File: src/rtl/seg7_pkg.sv
// ---------------------------------------------------------------------------
// seg7_pkg
// Shared definitions for the seven-segment digit sequencer:
//   - seg7_state_t : sequencer FSM states (IDLE, SHOW, BLANK)
//   - SEG_TABLE    : 16-entry hex-to-segment table, bits 6:0 = g..a, active high
//   - SEG_BLANK    : all segments and dp off
//   - seg7_lookup  : table lookup helper
// ---------------------------------------------------------------------------
package seg7_pkg;

   typedef enum logic [1:0] {
      IDLE  = 2'd0,
      SHOW  = 2'd1,
      BLANK = 2'd2
   } seg7_state_t;

   localparam logic [7:0] SEG_BLANK = 8'h00;

   localparam logic [6:0] SEG_TABLE [16] = '{
      7'h3F, 7'h06, 7'h5B, 7'h4F,   // 0 1 2 3
      7'h66, 7'h6D, 7'h7D, 7'h07,   // 4 5 6 7
      7'h7F, 7'h6F, 7'h77, 7'h7C,   // 8 9 A b
      7'h39, 7'h5E, 7'h79, 7'h71    // C d E F
   };

   function automatic logic [6:0] seg7_lookup(input logic [3:0] nibble);
      return SEG_TABLE[nibble];
   endfunction

endpackage

File: src/rtl/seg7_decode.sv
// ---------------------------------------------------------------------------
// seg7_decode
// Combinational hex nibble to seven-segment pattern decoder.
// Ports:
//   nibble  in  4  hex digit to display
//   dp      in  1  decimal-point enable
//   pattern out 8  bit 7 = dp, bits 6:0 = segments g..a, active high
// ---------------------------------------------------------------------------
module seg7_decode
   import seg7_pkg::*;
(
   input  logic [3:0] nibble,
   input  logic       dp,
   output logic [7:0] pattern
);

   // Table lookup with the decimal point placed on bit 7
   always_comb begin
      pattern = {dp, seg7_lookup(nibble)};
   end

endmodule

File: src/rtl/seg7_digit_sequencer.sv
// ---------------------------------------------------------------------------
// seg7_digit_sequencer
// Shows a DIGITS-digit hex value one digit at a time on a single
// seven-segment display. Each digit is shown for SHOW_TICKS ticks followed by
// BLANK_TICKS ticks of blank, where a tick is TICK_DIV clk cycles produced by
// an internal clock-enable prescaler. Everything runs on clk.
// Ports:
//   clk         in   1           sole clock, rising edge
//   reset       in   1           synchronous active-high reset
//   load_valid  in   1           new value offered
//   load_ready  out  1           idle, value will be accepted
//   load_data   in   4*DIGITS    digit i = [4i+3:4i], digit 0 shown first
//   load_dp     in   DIGITS      decimal-point enable per digit
//   seg_out     out  8           registered {dp, g..a}, active high
//   digit_idx   out  IW          digit currently in SHOW/BLANK
//   busy        out  1           high while in SHOW or BLANK
//   done        out  1           one-cycle pulse when the sequence completes
// ---------------------------------------------------------------------------
module seg7_digit_sequencer
   import seg7_pkg::*;
#(
   parameter int DIGITS      = 4,
   parameter int TICK_DIV    = 4,
   parameter int SHOW_TICKS  = 3,
   parameter int BLANK_TICKS = 1
) (
   input  logic                                           clk,
   input  logic                                           reset,
   input  logic                                           load_valid,
   output logic                                           load_ready,
   input  logic [4*DIGITS-1:0]                            load_data,
   input  logic [DIGITS-1:0]                              load_dp,
   output logic [7:0]                                     seg_out,
   output logic [((DIGITS > 1) ? $clog2(DIGITS) : 1)-1:0] digit_idx,
   output logic                                           busy,
   output logic                                           done
);

   localparam int IW   = (DIGITS > 1) ? $clog2(DIGITS) : 1;
   localparam int PW   = (TICK_DIV > 1) ? $clog2(TICK_DIV) : 1;
   localparam int TMAX = (SHOW_TICKS > BLANK_TICKS) ? SHOW_TICKS : BLANK_TICKS;
   localparam int TW   = (TMAX > 1) ? $clog2(TMAX) : 1;

   localparam logic [IW-1:0] LAST_IDX   = IW'(DIGITS - 1);
   localparam logic [PW-1:0] PRE_MAX    = PW'(TICK_DIV - 1);
   localparam logic [TW-1:0] SHOW_LAST  = TW'(SHOW_TICKS - 1);
   localparam logic [TW-1:0] BLANK_LAST = TW'((BLANK_TICKS > 0) ? (BLANK_TICKS - 1) : 0);

   seg7_state_t           state_q, state_d;
   logic [4*DIGITS-1:0]   data_q,  data_d;
   logic [DIGITS-1:0]     dp_q,    dp_d;
   logic [IW-1:0]         idx_q,   idx_d;
   logic [PW-1:0]         pre_q,   pre_d;
   logic [TW-1:0]         tcnt_q,  tcnt_d;
   logic [7:0]            seg_q,   seg_d;
   logic                  busy_q,  busy_d;
   logic                  ready_q, ready_d;
   logic                  done_q,  done_d;

   logic                  accept_s;
   logic                  tick_s;
   logic                  show_end_s;
   logic                  blank_end_s;
   logic                  last_digit_s;
   logic                  step_s;
   logic [IW-1:0]         sel_idx_s;
   logic [4*DIGITS-1:0]   src_data_s;
   logic [DIGITS-1:0]     src_dp_s;
   logic [3:0]            sel_nib_s;
   logic                  sel_dp_s;
   logic [7:0]            dec_pattern_s;

   // Phase timing and handshake qualifiers
   always_comb begin
      accept_s     = load_valid && ready_q;
      tick_s       = (pre_q == PRE_MAX);
      show_end_s   = tick_s && (tcnt_q == SHOW_LAST);
      blank_end_s  = tick_s && (tcnt_q == BLANK_LAST);
      last_digit_s = (idx_q == LAST_IDX);
   end

   // Select the digit whose pattern is loaded next: digit 0 of the incoming
   // value while idle, otherwise the digit after the current one.
   always_comb begin
      src_data_s = (state_q == IDLE) ? load_data : data_q;
      src_dp_s   = (state_q == IDLE) ? load_dp   : dp_q;
      if ((state_q == IDLE) || last_digit_s) begin
         sel_idx_s = '0;
      end else begin
         sel_idx_s = idx_q + IW'(1);
      end
      sel_nib_s = 4'h0;
      sel_dp_s  = 1'b0;
      for (int i = 0; i < DIGITS; i++) begin
         sel_nib_s = sel_nib_s | (src_data_s[i*4 +: 4] & {4{sel_idx_s == IW'(i)}});
         sel_dp_s  = sel_dp_s  | (src_dp_s[i] & (sel_idx_s == IW'(i)));
      end
   end

   seg7_decode u_decode (
      .nibble  (sel_nib_s),
      .dp      (sel_dp_s),
      .pattern (dec_pattern_s)
   );

   // Next-state, counters and registered-output values
   always_comb begin
      state_d = state_q;
      data_d  = data_q;
      dp_d    = dp_q;
      idx_d   = idx_q;
      pre_d   = pre_q;
      tcnt_d  = tcnt_q;
      seg_d   = seg_q;
      done_d  = 1'b0;
      step_s  = 1'b0;

      case (state_q)
         IDLE: begin
            pre_d  = '0;
            tcnt_d = '0;
            idx_d  = '0;
            if (accept_s) begin
               data_d  = load_data;
               dp_d    = load_dp;
               state_d = SHOW;
               seg_d   = dec_pattern_s;
            end else begin
               state_d = IDLE;
               seg_d   = SEG_BLANK;
            end
         end

         SHOW: begin
            pre_d = tick_s ? '0 : (pre_q + PW'(1));
            if (show_end_s) begin
               tcnt_d = '0;
               if (BLANK_TICKS > 0) begin
                  state_d = BLANK;
                  seg_d   = SEG_BLANK;
               end else begin
                  step_s = 1'b1;
               end
            end else if (tick_s) begin
               tcnt_d = tcnt_q + TW'(1);
            end else begin
               tcnt_d = tcnt_q;
            end
         end

         BLANK: begin
            pre_d = tick_s ? '0 : (pre_q + PW'(1));
            if (blank_end_s) begin
               tcnt_d = '0;
               step_s = 1'b1;
            end else if (tick_s) begin
               tcnt_d = tcnt_q + TW'(1);
            end else begin
               tcnt_d = tcnt_q;
            end
         end

         default: begin
            state_d = IDLE;
            idx_d   = '0;
            pre_d   = '0;
            tcnt_d  = '0;
            seg_d   = SEG_BLANK;
         end
      endcase

      // Next-digit step, shared by the end of SHOW (no blank) and end of BLANK
      if (step_s) begin
         if (!last_digit_s) begin
            idx_d   = idx_q + IW'(1);
            state_d = SHOW;
            seg_d   = dec_pattern_s;
         end else begin
            idx_d   = '0;
            state_d = IDLE;
            seg_d   = SEG_BLANK;
            done_d  = 1'b1;
         end
      end else begin
         done_d = 1'b0;
      end

      // Ready returns in the done cycle so back-to-back loads lose no cycles
      busy_d  = (state_d != IDLE);
      ready_d = (state_d == IDLE);
   end

   // State and output registers with synchronous reset
   always_ff @(posedge clk) begin
      if (reset) begin
         state_q <= IDLE;
         data_q  <= '0;
         dp_q    <= '0;
         idx_q   <= '0;
         pre_q   <= '0;
         tcnt_q  <= '0;
         seg_q   <= SEG_BLANK;
         busy_q  <= 1'b0;
         ready_q <= 1'b1;
         done_q  <= 1'b0;
      end else begin
         state_q <= state_d;
         data_q  <= data_d;
         dp_q    <= dp_d;
         idx_q   <= idx_d;
         pre_q   <= pre_d;
         tcnt_q  <= tcnt_d;
         seg_q   <= seg_d;
         busy_q  <= busy_d;
         ready_q <= ready_d;
         done_q  <= done_d;
      end
   end

   assign seg_out    = seg_q;
   assign digit_idx  = idx_q;
   assign busy       = busy_q;
   assign load_ready = ready_q;
   assign done       = done_q;

endmodule

File: config.mk
export PLATFORM = ihp-sg13g2
export DESIGN_NAME = seg7_digit_sequencer
export DESIGN_NICKNAME = d
export VERILOG_FILES = /design/src/rtl/seg7_pkg.sv /design/src/rtl/seg7_decode.sv /design/src/rtl/seg7_digit_sequencer.sv
export SDC_FILE = /design/constraint.sdc
export NUM_CORES = 1
export LEC_CHECK = 0
export BUFFER_PORTS_ARGS = -buffer_cell sg13g2_buf_2
export CORE_AREA = 20 20 161 94
export CTS_CLUSTER_SIZE = 8
export DETAILED_ROUTE_END_ITERATION = 8
export DIE_AREA = 0 0 181 114
export PLACE_DENSITY_LB_ADDON = 0.2
export SLEW_MARGIN = 20
export SYNTH_ARGS = -nofsm -noshare
export SYNTH_HDL_FRONTEND = slang
export SYNTH_SLANG_ARGS = --single-unit
File: constraint.sdc
create_clock -name clk -period 3.65 [get_ports clk]
set_clock_uncertainty 0.1 [all_clocks]
set_input_delay 0.5475 -clock clk [delete_from_list [all_inputs] [get_ports clk]]
set_output_delay 0.5475 -clock clk [all_outputs]
set_load 0.03 [all_outputs]
# --- After elaboration in Yosys (flattened, before gate mapping) ---
# Memory sizes are Yosys's and may differ from the RTL's.
# Cells that the tools add are included.
totals:
  rom_bits: 112
  memories: 1
  wordCells: 82
  input_bits: 23
  ram_bits: 0
  out_inout_bits: 13
  register_bits: 39
  latch_bits: 0
mem_list:
  columns: ["memory", "words", "width", "rd", "rd_ports_with_merged_regs", "write_ports", "line_no", "text"]
  rows:
  - ["(no name shown)", 16, 7, 1, 0, 0, "seg7_pkg.sv:27", "return SEG_TABLE[nibble];"]
op_classes:
  n_reduce_logical: 14
  shifts: 0
  n_bitwise: 17
  mux: 25
  div: 0
  mul: 0
  n_addsub: 3
  n_eq_ne: 11
  magnitude_cmp: 1
op_table:
  columns: ["op", "n"]
  rows:
  - ["8-bit 2-to-1 mux", 4]
  - ["8-bit case mux with 3 select lines", 1]
  - ["2-bit 2-to-1 mux", 9]
  - ["4-bit AND", 4]
  - ["16-bit 2-to-1 mux", 1]
  - ["7-bit 2-to-1 mux", 2]
  - ["2-bit == test, second input constant", 6]
  - ["4-bit bitwise OR", 3]
  - ["2-bit logical NOT", 4]
  - ["2-bit by 1-bit adder with 2-bit output, second input constant", 3]
  - ["2-bit case mux with 3 select lines", 1]
  - ["5-bit greater-or-equal comparator, second input constant", 1]
  - ["1-bit 2-to-1 mux", 5]
  - ["4-bit NOT with 5-bit output", 1]
  - ["1-bit AND", 4]
  - ["2-bit by 1-bit == test with 1-bit output, second input constant", 2]
  - ["4-bit 2-to-1 mux", 1]
  - ["2-bit case mux with 2 select lines", 1]
  - ["2-bit AND reduction", 2]
  - ["2-bit OR reduction", 2]
  - ["1-bit logical AND", 3]
  - ["3-bit inequality test, second input constant", 1]
  - ["1-bit bitwise OR", 3]
  - ["3-bit OR reduction", 1]
  - ["5 further kinds", 6]

# --- Longest topological paths before layout ---
# Gate-level depths: netlist (run 1).
depth:
  depth_word: 15
  depth_mapped: 8
  ltp_nobuf: 5

# --- Cells and area by module ---
# A second synthesis (run 1) with hierarchy kept.
hier_totals:
  hier_cells: 236
  area_unflattened_um2: 3935.4
by_module_without_submodules:
  columns: ["mod", "seq_area_each_um2", "area_each_um2", "n_inst", "cells_per_inst"]
  rows:
  - ["seg7_digit_sequencer", 1910.6, 3552.6, 1, 198]
  - ["seg7_decode", 0.0, 382.8, 1, 38]

# --- Worst setup path before layout (run 1) ---
# Ideal clock, no wire load.
synth_path:
  path_type: "reg-to-reg"
  from: "reg idx_q[1] (netlist: digit_idx[1])"
  to: "reg seg_q[3] (netlist: seg_out[3])"
  t_arrival_ns: 1.179
  stages_incl_launch_ff: 8
  path_slack_ns: 2.241
  path_buffers: 2
  t_required_ns: 3.420
  period_less_slack_ns: 1.409
  setup_time_ns: 0.130
  cell_sequence: "dfrbpq_1 buf_4 mux4_1 mux2_1 buf_2 nor2b_1 mux4_1 o21ai_1"
synth_via:
  elab_chain_len: 15
  elab_cells_between_ends: 23
  cone_classes: "add/sub (1); eq/ne (4); mux (7); bitwise (8); reduce/logical (2); memory (1)"
synth_rtl:
  columns: ["element", "line_no", "text"]
  rows:
  - ["from (decl)", "seg7_digit_sequencer.sv:52", "logic [IW-1:0] idx_q, idx_d;"]
  - ["from (signal assigned)", "seg7_digit_sequencer.sv:210", "idx_q <= idx_d;"]
  - ["branches (longest 14 deep; another with memory 16 x 7 bit)", null, null]
  - ["8-bit 2-to-1 mux *", "seg7_digit_sequencer.sv:173", "if (step_s) begin"]
  - ["to (signal assigned)", "seg7_digit_sequencer.sv:213", "seg_q <= seg_d;"]
  - ["to (decl)", "seg7_digit_sequencer.sv:55", "logic [7:0] seg_q, seg_d;"]
# Every way passes the cells marked *. The select of a mux whose other input is x is not followed.
# A chain may end at the register's enable or synchronous reset.

# --- Final worst setup path (run 1) ---
layout_path:
  from: "reg idx_q[0] (netlist: digit_idx[0])"
  to: "reg seg_q[5] (netlist: seg_out[5])"
# The elaborated chain is that of the path after synthesis.

==> qor.txt, run 1 <==
Hold depth - 2
Min-delay src - seg_out[3]
RSZ-0062 raised after global routing - no
Synthesis-to-finish area growth - 19.2%
Gr usage total - 0.0499
Final hold vios - 0
Ys Warns - 1
Min-Delay Path Class - register to register
Number of buffers added for setup after CTS - 0
Final setup fails - 0
Status - completed
CP endpoint kind - register
Most frequent cells in the layout - nand2_1, dfrbpq_1, tiehi
Port Buffers - 35
Worst setup path class - register to register
Number of global-route vias before repair - 1836
Register bit total from synthesis - 39
Pwr dens - 222 nW/um2
Util after Layout - 0.485
Final WS setup - 1.97 ns
DR vias - 1791
Maximum VDD drop - 1.20 mV
FF-to-FF End - seg_out[5]
Root buf cell - buf_8
Avg Cell Area, Syn - 16.5 um2
FF-to-FF path depth - 7
Die Wd - 181 um
Final worst path period share - 0.461
Synth Cell Area - 3890 um2
Total core area - 9570 um2
H-tree levels - 3
Power, Total - 1030 uW
Drt total wl - 7120 um
Distinct cells, synth - 31
CTS Buf Count - 9
GR Overflow Total - 0
DR iter-0 viols - 62
Yosys top cell area share - 0.491
Fmax - 0.594 GHz
Reg-to-Reg Start - digit_idx[0]
First-pass GRT wire length - 11500 um
Placement Rows - 18
Share of cells above drive strength 1 - 0.145
CP Launch Type - register
Die H - 114 um
Clk pin slew, worst setup/hold paths - 0.03 ns
Clock sinks - 39
Initial antenna violation count - 0
Setup slack, reg-to-reg - 1.97 ns
Hold Path End - seg_out[3]
Router iterations before antenna repair - 4
Vias per Instance - 5.63
Fin nets - 342
Max-slew violation count - 0
Data arrival, critical path - 1.63 ns
Synth area leader - dfrbpq_1
Worst slew pin tran - 0.347 ns
CP Data Required Time - 3.60 ns
Tmin final - 1.68 ns
Main synth FF type - dfrbpq_1
I/O Pins - 36
Largest net degree at the start of global routing - 9
Crit-path max FO - 7
Initial Util - 0.407
DRC - 0
N_taps - 0
Rel. slew slack - 0.862
Routability Congestion - 0.500
Area contributors post-synth - dfrbpq_1, nand2_1, a21oi_1
Dpl hpwl - 5610 um
Die Area - 20600 um2
Cells after Synth - 236
TritonCTS clock tree - built
Setup Slack @ Placement - 1.93 ns
Seq/Total Area, Yosys - 0.491
Max-cap violations - 0
CTS-repair resized insts - 0
Leakage - 0.323 uW
Crit path from - digit_idx[0]
Hold_buf cts - 0
Max-fanout violation count - 0
Detail Route Antenna Nets - 0
Ant diodes - 0
Final setup TNS - 0 ns
WL/cell - 22.4 um
Most common cell after layout, fill and taps aside - nand2_1
Clock Path Buffers - 2
Clock latency on the worst-skew pair - 0.17 ns
[kinds of logic (layout without fill, tap and decap cells)]
| logic type | Yosys count | in the layout | share of synthesized area |
|---|---|---|---|
| other | 1 | 39 | 0.00186 |
| and+or+nand+nor | 104 | 104 | 0.220 |
| xor gates and xnor gates | 3 | 3 | 0.0112 |
| AOI/OAI and AO/OA | 53 | 53 | 0.137 |
| muxes | 11 | 11 | 0.0820 |
| DFF | 39 | 39 | 0.491 |
| buffers and inverters | 25 | 69 | 0.0569 |
[routing by layer]
| layer | GRT usage | routed length [um] | vias up | part of all wire |
|---|---|---|---|---|
| Metal5 | 0 | 0 | - | 0 |
| Metal4 | 0 | 135 | 0 | 0.019 |
| Metal3 | 0.0809 | 3200 | 30 | 0.45 |
| Metal2 | 0.125 | 3790 | 788 | 0.53 |
| Metal1 | - | - | 973 | - |
[worst max-delay path, stage by stage (launching register included)]
cell	delay, ns
dfrbpq_1	0.23
buf_1	0.25
mux4_1	0.28
mux2_1	0.18
buf_1	0.15
nand2b_1	0.12
a22oi_1	0.11
a21o_1	0.14
[sequential cells by signal, summed over array words and instances (netlist names)]
register and count:
pre_q 2, dp_q 4, done 1, data_q 16, load_ready 1, busy 1
tcnt_q 2, state_q 2, digit_idx 2, seg_out 8
[worst max path at each step]
stage                 end  depth (start not counted)
3_5_place_dp    data_q[9]                          7
3_3_place_gp    data_q[9]                          7
5_1_grt        seg_out[1]                          7
4_1_cts        seg_out[5]                          7
2_1_floorplan  seg_out[3]                          7
6_report       seg_out[5]                          7
[synth_stat cells (all sizes together) (2+ instances only)]
cell    number
mux4         6
buf         17
mux2         5
inv          8
nor4         2
nor3         5
o21ai        9
nand3        2
nand2       49
and2         6
nor2        19
a221oi       4
a21o         7
nand4        2
xor2         2
dfrbpq      39
a22oi        4
nor2b       11
a21oi       29
nand2b       4
[report_power, final]
group	total, uW	internal, uW	switching [uW]
sequential	623	612	10.5
clock	292	181	110
combinational	114	47.9	66.4
[cell type report]
cell class | instances | area [um2]
flip-flops and latches | 39 | 1910
clock buffers | 9 | 212
clock inverters | 1 | 5.44
inverters | 8 | 43.5
tie cells | 39 | 283
fillers | 589 | 4930
repair buffers | 51 | 434
multi-input cells | 171 | 1750
[per-stage QoR]
step	std cells	hold slack, ns	cell area (um2)
finish	318	0.180	4640
CTS	318	0.184	4640
global route	318	0.203	4640
floorplan	274	0.177	4170
global placement	308	0.179	4430
detailed placement	308	0.176	4430
Power figures use the tool's default switching activity.
==> run 2, diff against run 1 <==
--- a/config.mk
+++ b/config.mk
@@ -5,6 +5,7 @@
 export SDC_FILE = /design/constraint.sdc
 export NUM_CORES = 1
 export LEC_CHECK = 0
+export ABC_AREA = 1
 export BUFFER_PORTS_ARGS = -buffer_cell sg13g2_buf_2
 export CORE_AREA = 20 20 161 94
 export CTS_CLUSTER_SIZE = 8
==> constraint.sdc (replaced) <==
create_clock -name clk -period 1.36 [get_ports clk]
set_clock_uncertainty 0.1 [all_clocks]
set_input_delay 0.204 -clock clk [delete_from_list [all_inputs] [get_ports clk]]
set_output_delay 0.204 -clock clk [all_outputs]
set_load 0.03 [all_outputs]
==> qor.txt, run 2 <==
Status - completed
Synthesis-to-finish area growth - 24.3%
Share of cells above drive strength 1 - 0.262 (+0.117)
H-tree levels - 3 (unchanged)
Tmin final - 1.27 ns (-0.415 ns)
Detail Route Antenna Nets - 0 (unchanged)
Final WS setup - 0.0913 ns (-1.87 ns)
Crit-path max FO - 7 (unchanged)
Routability Congestion - 0.527 (+5.2%)
DRC - 0 (unchanged)
Register bit total from synthesis - 39 (unchanged)
Min-Delay Path Class - primary input to register
Metal4 wire len - 89 um (-34%)
Post-synthesis compound-gate area fraction - 0.183 (+0.0453)
DR vias - 1889 (+5.5%)
Max-fanout violation count - 0 (unchanged)
Pwr dens - 589 nW/um2 (+170%)
DP Area - 4540 um2 (+2.6%)
Reg with most FFs - data_q
Final setup fails - 0 (unchanged)
I/O Pins - 36 (unchanged)
Synth Cell Area - 3900 um2 (+0.19%)
Number of global-route vias before repair - 1978 (+7.7%)
Initial antenna violation count - 0 (unchanged)
Die Wd - 181 um (unchanged)
Yosys top cell area share - 0.490 (-0.000922)
Fin nets - 391 (+14%)
Mux cell area share after synthesis - 0 (-0.0820)
Final setup TNS - 0 ns (unchanged)
Main synth FF type - dfrbpq_1
CTS Buf Count - 9 (unchanged)
Synth area leader - dfrbpq_1
Most frequent cells in the layout - inv_1, a21oi_1, tiehi, buf_2, dfrbpq_1
Fmax - 0.788 GHz (+33%)
Clk pin slew, worst setup/hold paths - 0.03 ns (about the same)
Initial Util - 0.408 (+0.000758)
Ys Warns - 1 (unchanged)
Maximum VDD drop - 4.18 mV (+250%)
GR Overflow Total - 0 (unchanged)
Area contributors post-synth - dfrbpq_1, a21oi_1, nand2_1
Clock sinks - 39 (unchanged)
Gr usage total - 0.0518 (+0.00189)
Worst setup path class - register to register
Placement Rows - 18 (unchanged)
WL Metal2 - 3480 um (-8.0%)
Ant diodes - 0 (unchanged)
Cells after Synth - 265 (+12%)
Clock Path Buffers - 2 (unchanged)
Final worst path period share - 0.933 (+0.472)
WL/cell - 19.9 um (-11%)
Seq/Total Area, Yosys - 0.490 (-0.000922)
Fillcell total - 589 (unchanged)
Distinct cells, synth - 27 (-13%)
Drt total wl - 7310 um (+2.7%)
Avg Cell Area, Syn - 14.7 um2 (-11%)
Rel. slew slack - 0.932 (+0.0703)
Dpl hpwl - 5940 um (+6.0%)
Hold_buf cts - 0 (unchanged)
Root buf cell - buf_8
DR top layer - Metal4
Most instantiated cells after synthesis - a21oi_1, dfrbpq_1, inv_1
Max-slew violation count - 0 (unchanged)
DR iter-0 viols - 91 (+47%)
Die H - 114 um (unchanged)
Final hold vios - 0 (unchanged)
TritonCTS clock tree - built
Worst slew pin tran - 0.171 ns (-0.176 ns)
Setup slack, reg-to-reg - 0.09 ns (-1.87 ns)
XOR/XNOR Fraction of Synth Area - 0.00744 (-0.00374)
Largest net degree at the start of global routing - 9 (unchanged)
Largest family of logic cells by synthesized area - simple AND/OR/NAND/NOR gates
First-pass GRT wire length - 11800 um (+2.4%)
Max-cap violations - 0 (unchanged)
CP Data Required Time - 1.31 ns (-2.29 ns)
N_taps - 0 (unchanged)
Data arrival, critical path - 1.21 ns (-0.42 ns)
Metal3 routed WL - 3730 um (+17%)
Largest register FFs - 16 (unchanged)
Router iterations before antenna repair - 4 (unchanged)
CP endpoint kind - register
CP Launch Type - register
Vias per Instance - 5.15 (-8.6%)
Port Buffers - 35 (unchanged)
Total core area - 9570 um2 (unchanged)
Leakage - 0.314 uW (-2.9%)
Clock latency on the worst-skew pair - 0.18 ns (about the same)
Simple-gate share of the synthesized area - 0.215 (-0.00460)
Final std cell area, no fill - 4850 um2 (+4.5%)
Setup Slack @ Placement - 0.00675 ns (-1.93 ns)
Die Area - 20600 um2 (unchanged)
==> run 2: cell count changes after synthesis, moves of 7 or more <==
cell	change
nor2_2	+10
nand3_1	+13
nor2b_1	-8
a21oi_1	+10
inv_1	+31
nand2_2	+10
o21ai_1	+17
a21o_1	-7
nand2_1	-16
nor2_1	-8
==> run 2: cell families (layout without fill, tap and decap cells) <==
logic type	count (synthesis)	in the layout
and+or+nand+nor	95	95
AOI/OAI and AO/OA	74	74
buffers and inverters	54	118
DFF	39	39
xor gates and xnor gates	2	2
other	1	39
==> run 2: worst paths after layout <==
path | startpoint | to | cells past startpoint
setup / recovery | digit_idx[1] | seg_out[0] | 10
hold / removal | load_data[15] | data_q[15] | 3
setup reg to reg | digit_idx[1] | seg_out[0] | 10
hold reg to reg | pre_q[0] | pre_q[0] | 1
==> run 2: cell type report <==
class,count,area [um2],area share
Clock buffer,9,212,0.0438
Clock inverter,1,5.44,0.00112
Inverter,46,279,0.0576
Multi-Input combinational cell,171,1600,0.330
Sequential cell,39,1920,0.395
Tie cell,39,283,0.0584
Timing Repair Buffer,62,552,0.114
==> run 2: per-stage QoR <==
| stage | hold WS (ns) | std cells | util | total power, uW |
|---|---|---|---|---|
| finish | 0.0984 | 367 | 0.507 | 2850 |
| global route | 0.0914 | 367 | 0.507 | 2970 |
| CTS | 0.0886 | 359 | 0.497 | 2870 |
| detailed placement | 0.172 | 349 | 0.474 | 2060 |
| global placement | 0.170 | 349 | 0.474 | 2060 |
| floorplan | 0.157 | 303 | - | 1940 |
==> run 2: per-layer routing <==
metal | vias up | global-route usage
Metal3 | 27 | 0.0938
Metal2 | 810 | 0.116
Metal1 | 1052 | -
Metal4 | 0 | 0
Metal5 | - | 0
==> run 2: repair_timing <==
action | in CTS | in global routing
setup buffers | 0 | 8
endpoints found under the setup margin | 0 | 8
endpoints found under the hold margin | 0 | 0
resized for setup | 0 | 10
==> run 2: worst max-delay path, cell delays in order (launching register included) <==
cell and delay, ns:
dfrbpq_2 0.23, buf_4 0.13, a21oi_1 0.07, o21ai_1 0.08
a21oi_2 0.13, nand2_2 0.07, buf_1 0.07, nand2_1 0.04
nand2_1 0.05, nand3_1 0.10, a21oi_1 0.07
==> run 2: report_power, final <==
part | internal (uW) | switching, uW
sequential | 1660 | 27.0
clock | 487 | 306
combinational | 137 | 234
total | 2290 | 567
==> run 3, diff against run 2 <==
--- a/config.mk
+++ b/config.mk
@@ -5,7 +5,7 @@
 export SDC_FILE = /design/constraint.sdc
 export NUM_CORES = 1
 export LEC_CHECK = 0
-export ABC_AREA = 1
+export ABC_AREA = 0
 export BUFFER_PORTS_ARGS = -buffer_cell sg13g2_buf_2
 export CORE_AREA = 20 20 161 94
 export CTS_CLUSTER_SIZE = 8
==> qor.txt, run 3 (synthesis results as in run 1) <==
WL Metal2 - 3930 um (+13%)
Critical path cell sequence - nand3b_1, nor4_2, o21ai_1, buf_2, a221oi_1, a21o_1
Max-cap violations - 0 (unchanged)
Initial antenna violation count - 0 (unchanged)
Final setup fails - 0 (unchanged)
Gr usage total - 0.0508 (-0.000967)
Global routing usage on Metal3 - 0.0834 (-0.0104)
Final setup TNS - 0 ns (unchanged)
Clock latency on the worst-skew pair - 0.17 ns (about the same)
WL/cell - 21.2 um (+6.7%)
Final std cell area, no fill - 4950 um2 (+2.0%)
Share of cells above drive strength 1 - 0.179 (-0.0826)
GR Overflow Total - 0 (unchanged)
Vias per Instance - 5.35 (+3.9%)
Grt Metal2 use - 0.126 (+0.00990)
Leakage - 0.309 uW (-1.4%)
Router iterations before antenna repair - 4 (unchanged)
I/O Pins - 36 (unchanged)
Placement Rows - 18 (unchanged)
Tmin final - 1.31 ns (+0.0438 ns)
Crit-path max FO - 6 (-1)
Largest net degree at the start of global routing - 9 (unchanged)
Cell internal pwr - 2330 uW (+1.8%)
Hold depth - 3 (unchanged)
Clk pin slew, worst setup/hold paths - 0.03 ns (about the same)
Logic gate share of total power - 0.121 (-0.009)
Family with the most delay on the worst path - simple AND/OR/NAND/NOR gates
Max-fanout violation count - 0 (unchanged)
Clock Path Buffers - 2 (unchanged)
CP endpoint kind - register
Data arrival, critical path - 1.27 ns (+0.06 ns)
Die Area - 20600 um2 (unchanged)
CP Data Required Time - 1.32 ns (about the same)
Port Buffers - 35 (unchanged)
Seq pwr share - 0.580 (-0.012)
Maximum VDD drop - 2.81 mV (-33%)
Initial Util - 0.407 (-0.000758)
Number of global-route vias before repair - 1977 (-0.051%)
Total core area - 9570 um2 (unchanged)
Fillcell total - 563 (-4.4%)
Switch share - 0.189 (-0.00951)
Ant diodes - 0 (unchanged)
Max-slew violation count - 0 (unchanged)
Fin nets - 371 (-5.1%)
Clock sinks - 39 (unchanged)
Psw - 543 uW (-4.2%)
Worst slew pin tran - 0.208 ns (+0.0370 ns)
FF-to-FF path depth - 6 (-4)
Status - completed
Rel. slew slack - 0.917 (-0.0148)
DR iter-0 viols - 73 (-20%)
Detail Route Antenna Nets - 0 (unchanged)
Largest register FFs - 16 (unchanged)
DRC - 0 (unchanged)
H-tree levels - 3 (unchanged)
Routability Congestion - 0.500 (-5.1%)
Busiest grt layer - Metal2
Dpl hpwl - 5690 um (-4.3%)
Metal4 wire len - 161 um (+81%)
DP Area - 4570 um2 (+0.64%)
Worst hold slack - 0.0992 ns (+0.000839 ns)
Final hold vios - 0 (unchanged)
Root buf cell - buf_8
CP Launch Type - register
Final worst path period share - 0.965 (+0.0322)
RSZ-0062 raised after global routing - yes
Metal3 routed WL - 3380 um (-9.5%)
Worst setup path class - register to register
DR vias - 1882 (-0.37%)
Synthesis-to-finish area growth - 27.0%
Logic depth of the worst path, buffers included - 6 (-4)
Grt Metal4 use - 0 (unchanged)
CP max stage delay - 0.22 ns (about the same)
Most frequent cells in the layout - nand2_1, buf_1, buf_2
Pwr dens - 580 nW/um2 (-1.4%)
Die Wd - 181 um (unchanged)
Die H - 114 um (unchanged)
First-pass GRT wire length - 11600 um (-1.8%)
CTS Buf Count - 9 (unchanged)
WP buf/inv - 1 (-1)
Most common cell after layout, fill and taps aside - nand2_1
Clock power share - 0.298 (+0.020)
N_taps - 0 (unchanged)
Critical path's slowest cell - dfrbpq_1
TritonCTS clock tree - built
Reg with most FFs - data_q
Min-Delay Path Class - primary input to register
Drt total wl - 7480 um (+2.4%)
Fmax - 0.762 GHz (-3.3%)
-- run 3: cell types whose count changed in the layout (fill, tap and decap cells not counted), moves of 7 or more --
cell     before  now
inv_1        39    9
buf_1        20   42
o21ai_1      26    9
nand2_1      33   49
nand3_1      15    2
nor2_2       11    0
a21oi_1      39   29
nand2_2      10    0
nor2_1       10   19
a21o_1        0    7
-- run 3: power groups by stage --
stage	Sequential [uW]	Combinational (uW)	Clock, uW
final	1670	348	857
after global routing	1670	382	926
after floorplan	1700	208	0
after global placement	1680	317	0
after CTS	1670	324	879
after detailed placement	1680	322	0
-- run 3: metrics by stage --
stage / setup WS [ns] / cells / total power [uW] / utilization
6_report: 0.0475 / 352 / 2870 / 0.517
5_1_grt: -0.0206 / 352 / 2980 / 0.517
4_1_cts: 0.00925 / 343 / 2870 / 0.506
3_5_place_dp: -0.0231 / 326 / 2000 / 0.477
3_3_place_gp: 0.00259 / 326 / 2000 / 0.477
2_1_floorplan: 0.0382 / 274 / 1910 / -
-- run 3: layer usage --
layer   share of wire  up-vias
Metal1              -     1027
Metal2           0.53      814
Metal3           0.45       37
Metal4          0.022        4
Metal5        0.00094        -
-- run 3: area by class of cell --
type	count	area, um2	area share
sequential	39	1910	0.387
multi-input combinational	171	1770	0.358
clock buffer	14	249	0.0503
inverter	8	43.5	0.00880
clock inverter	1	5.44	0.00110
timing repair buffer	80	679	0.137
tie	39	283	0.0572
-- run 3: timing repair --
| item | 4_1_cts | 5_1_grt |
|---|---|---|
| gates resized for setup | 2 | 12 |
| hold buffers | 0 | 0 |
| setup buffers | 2 | 9 |
| pin swaps | 0 | 5 |
| endpoints found under the setup margin | 14 | 22 |
-- run 3: worst paths after layout --
kind | to | startpoint | slack [ns]
setup reg to reg | seg_out[2] | pre_q[1] | 0.05
hold / removal | data_q[12] | load_data[12] | 0.1
hold reg to reg | seg_out[7] | seg_out[7] | 0.19
setup / recovery | seg_out[2] | pre_q[1] | 0.05
-- run 3: tightest hold or removal path: cells and delay by family --
kind            cells  cell delay, ns
buf+inv             1            0.06
simple gates        1            0.03
compound gates      1            0.04
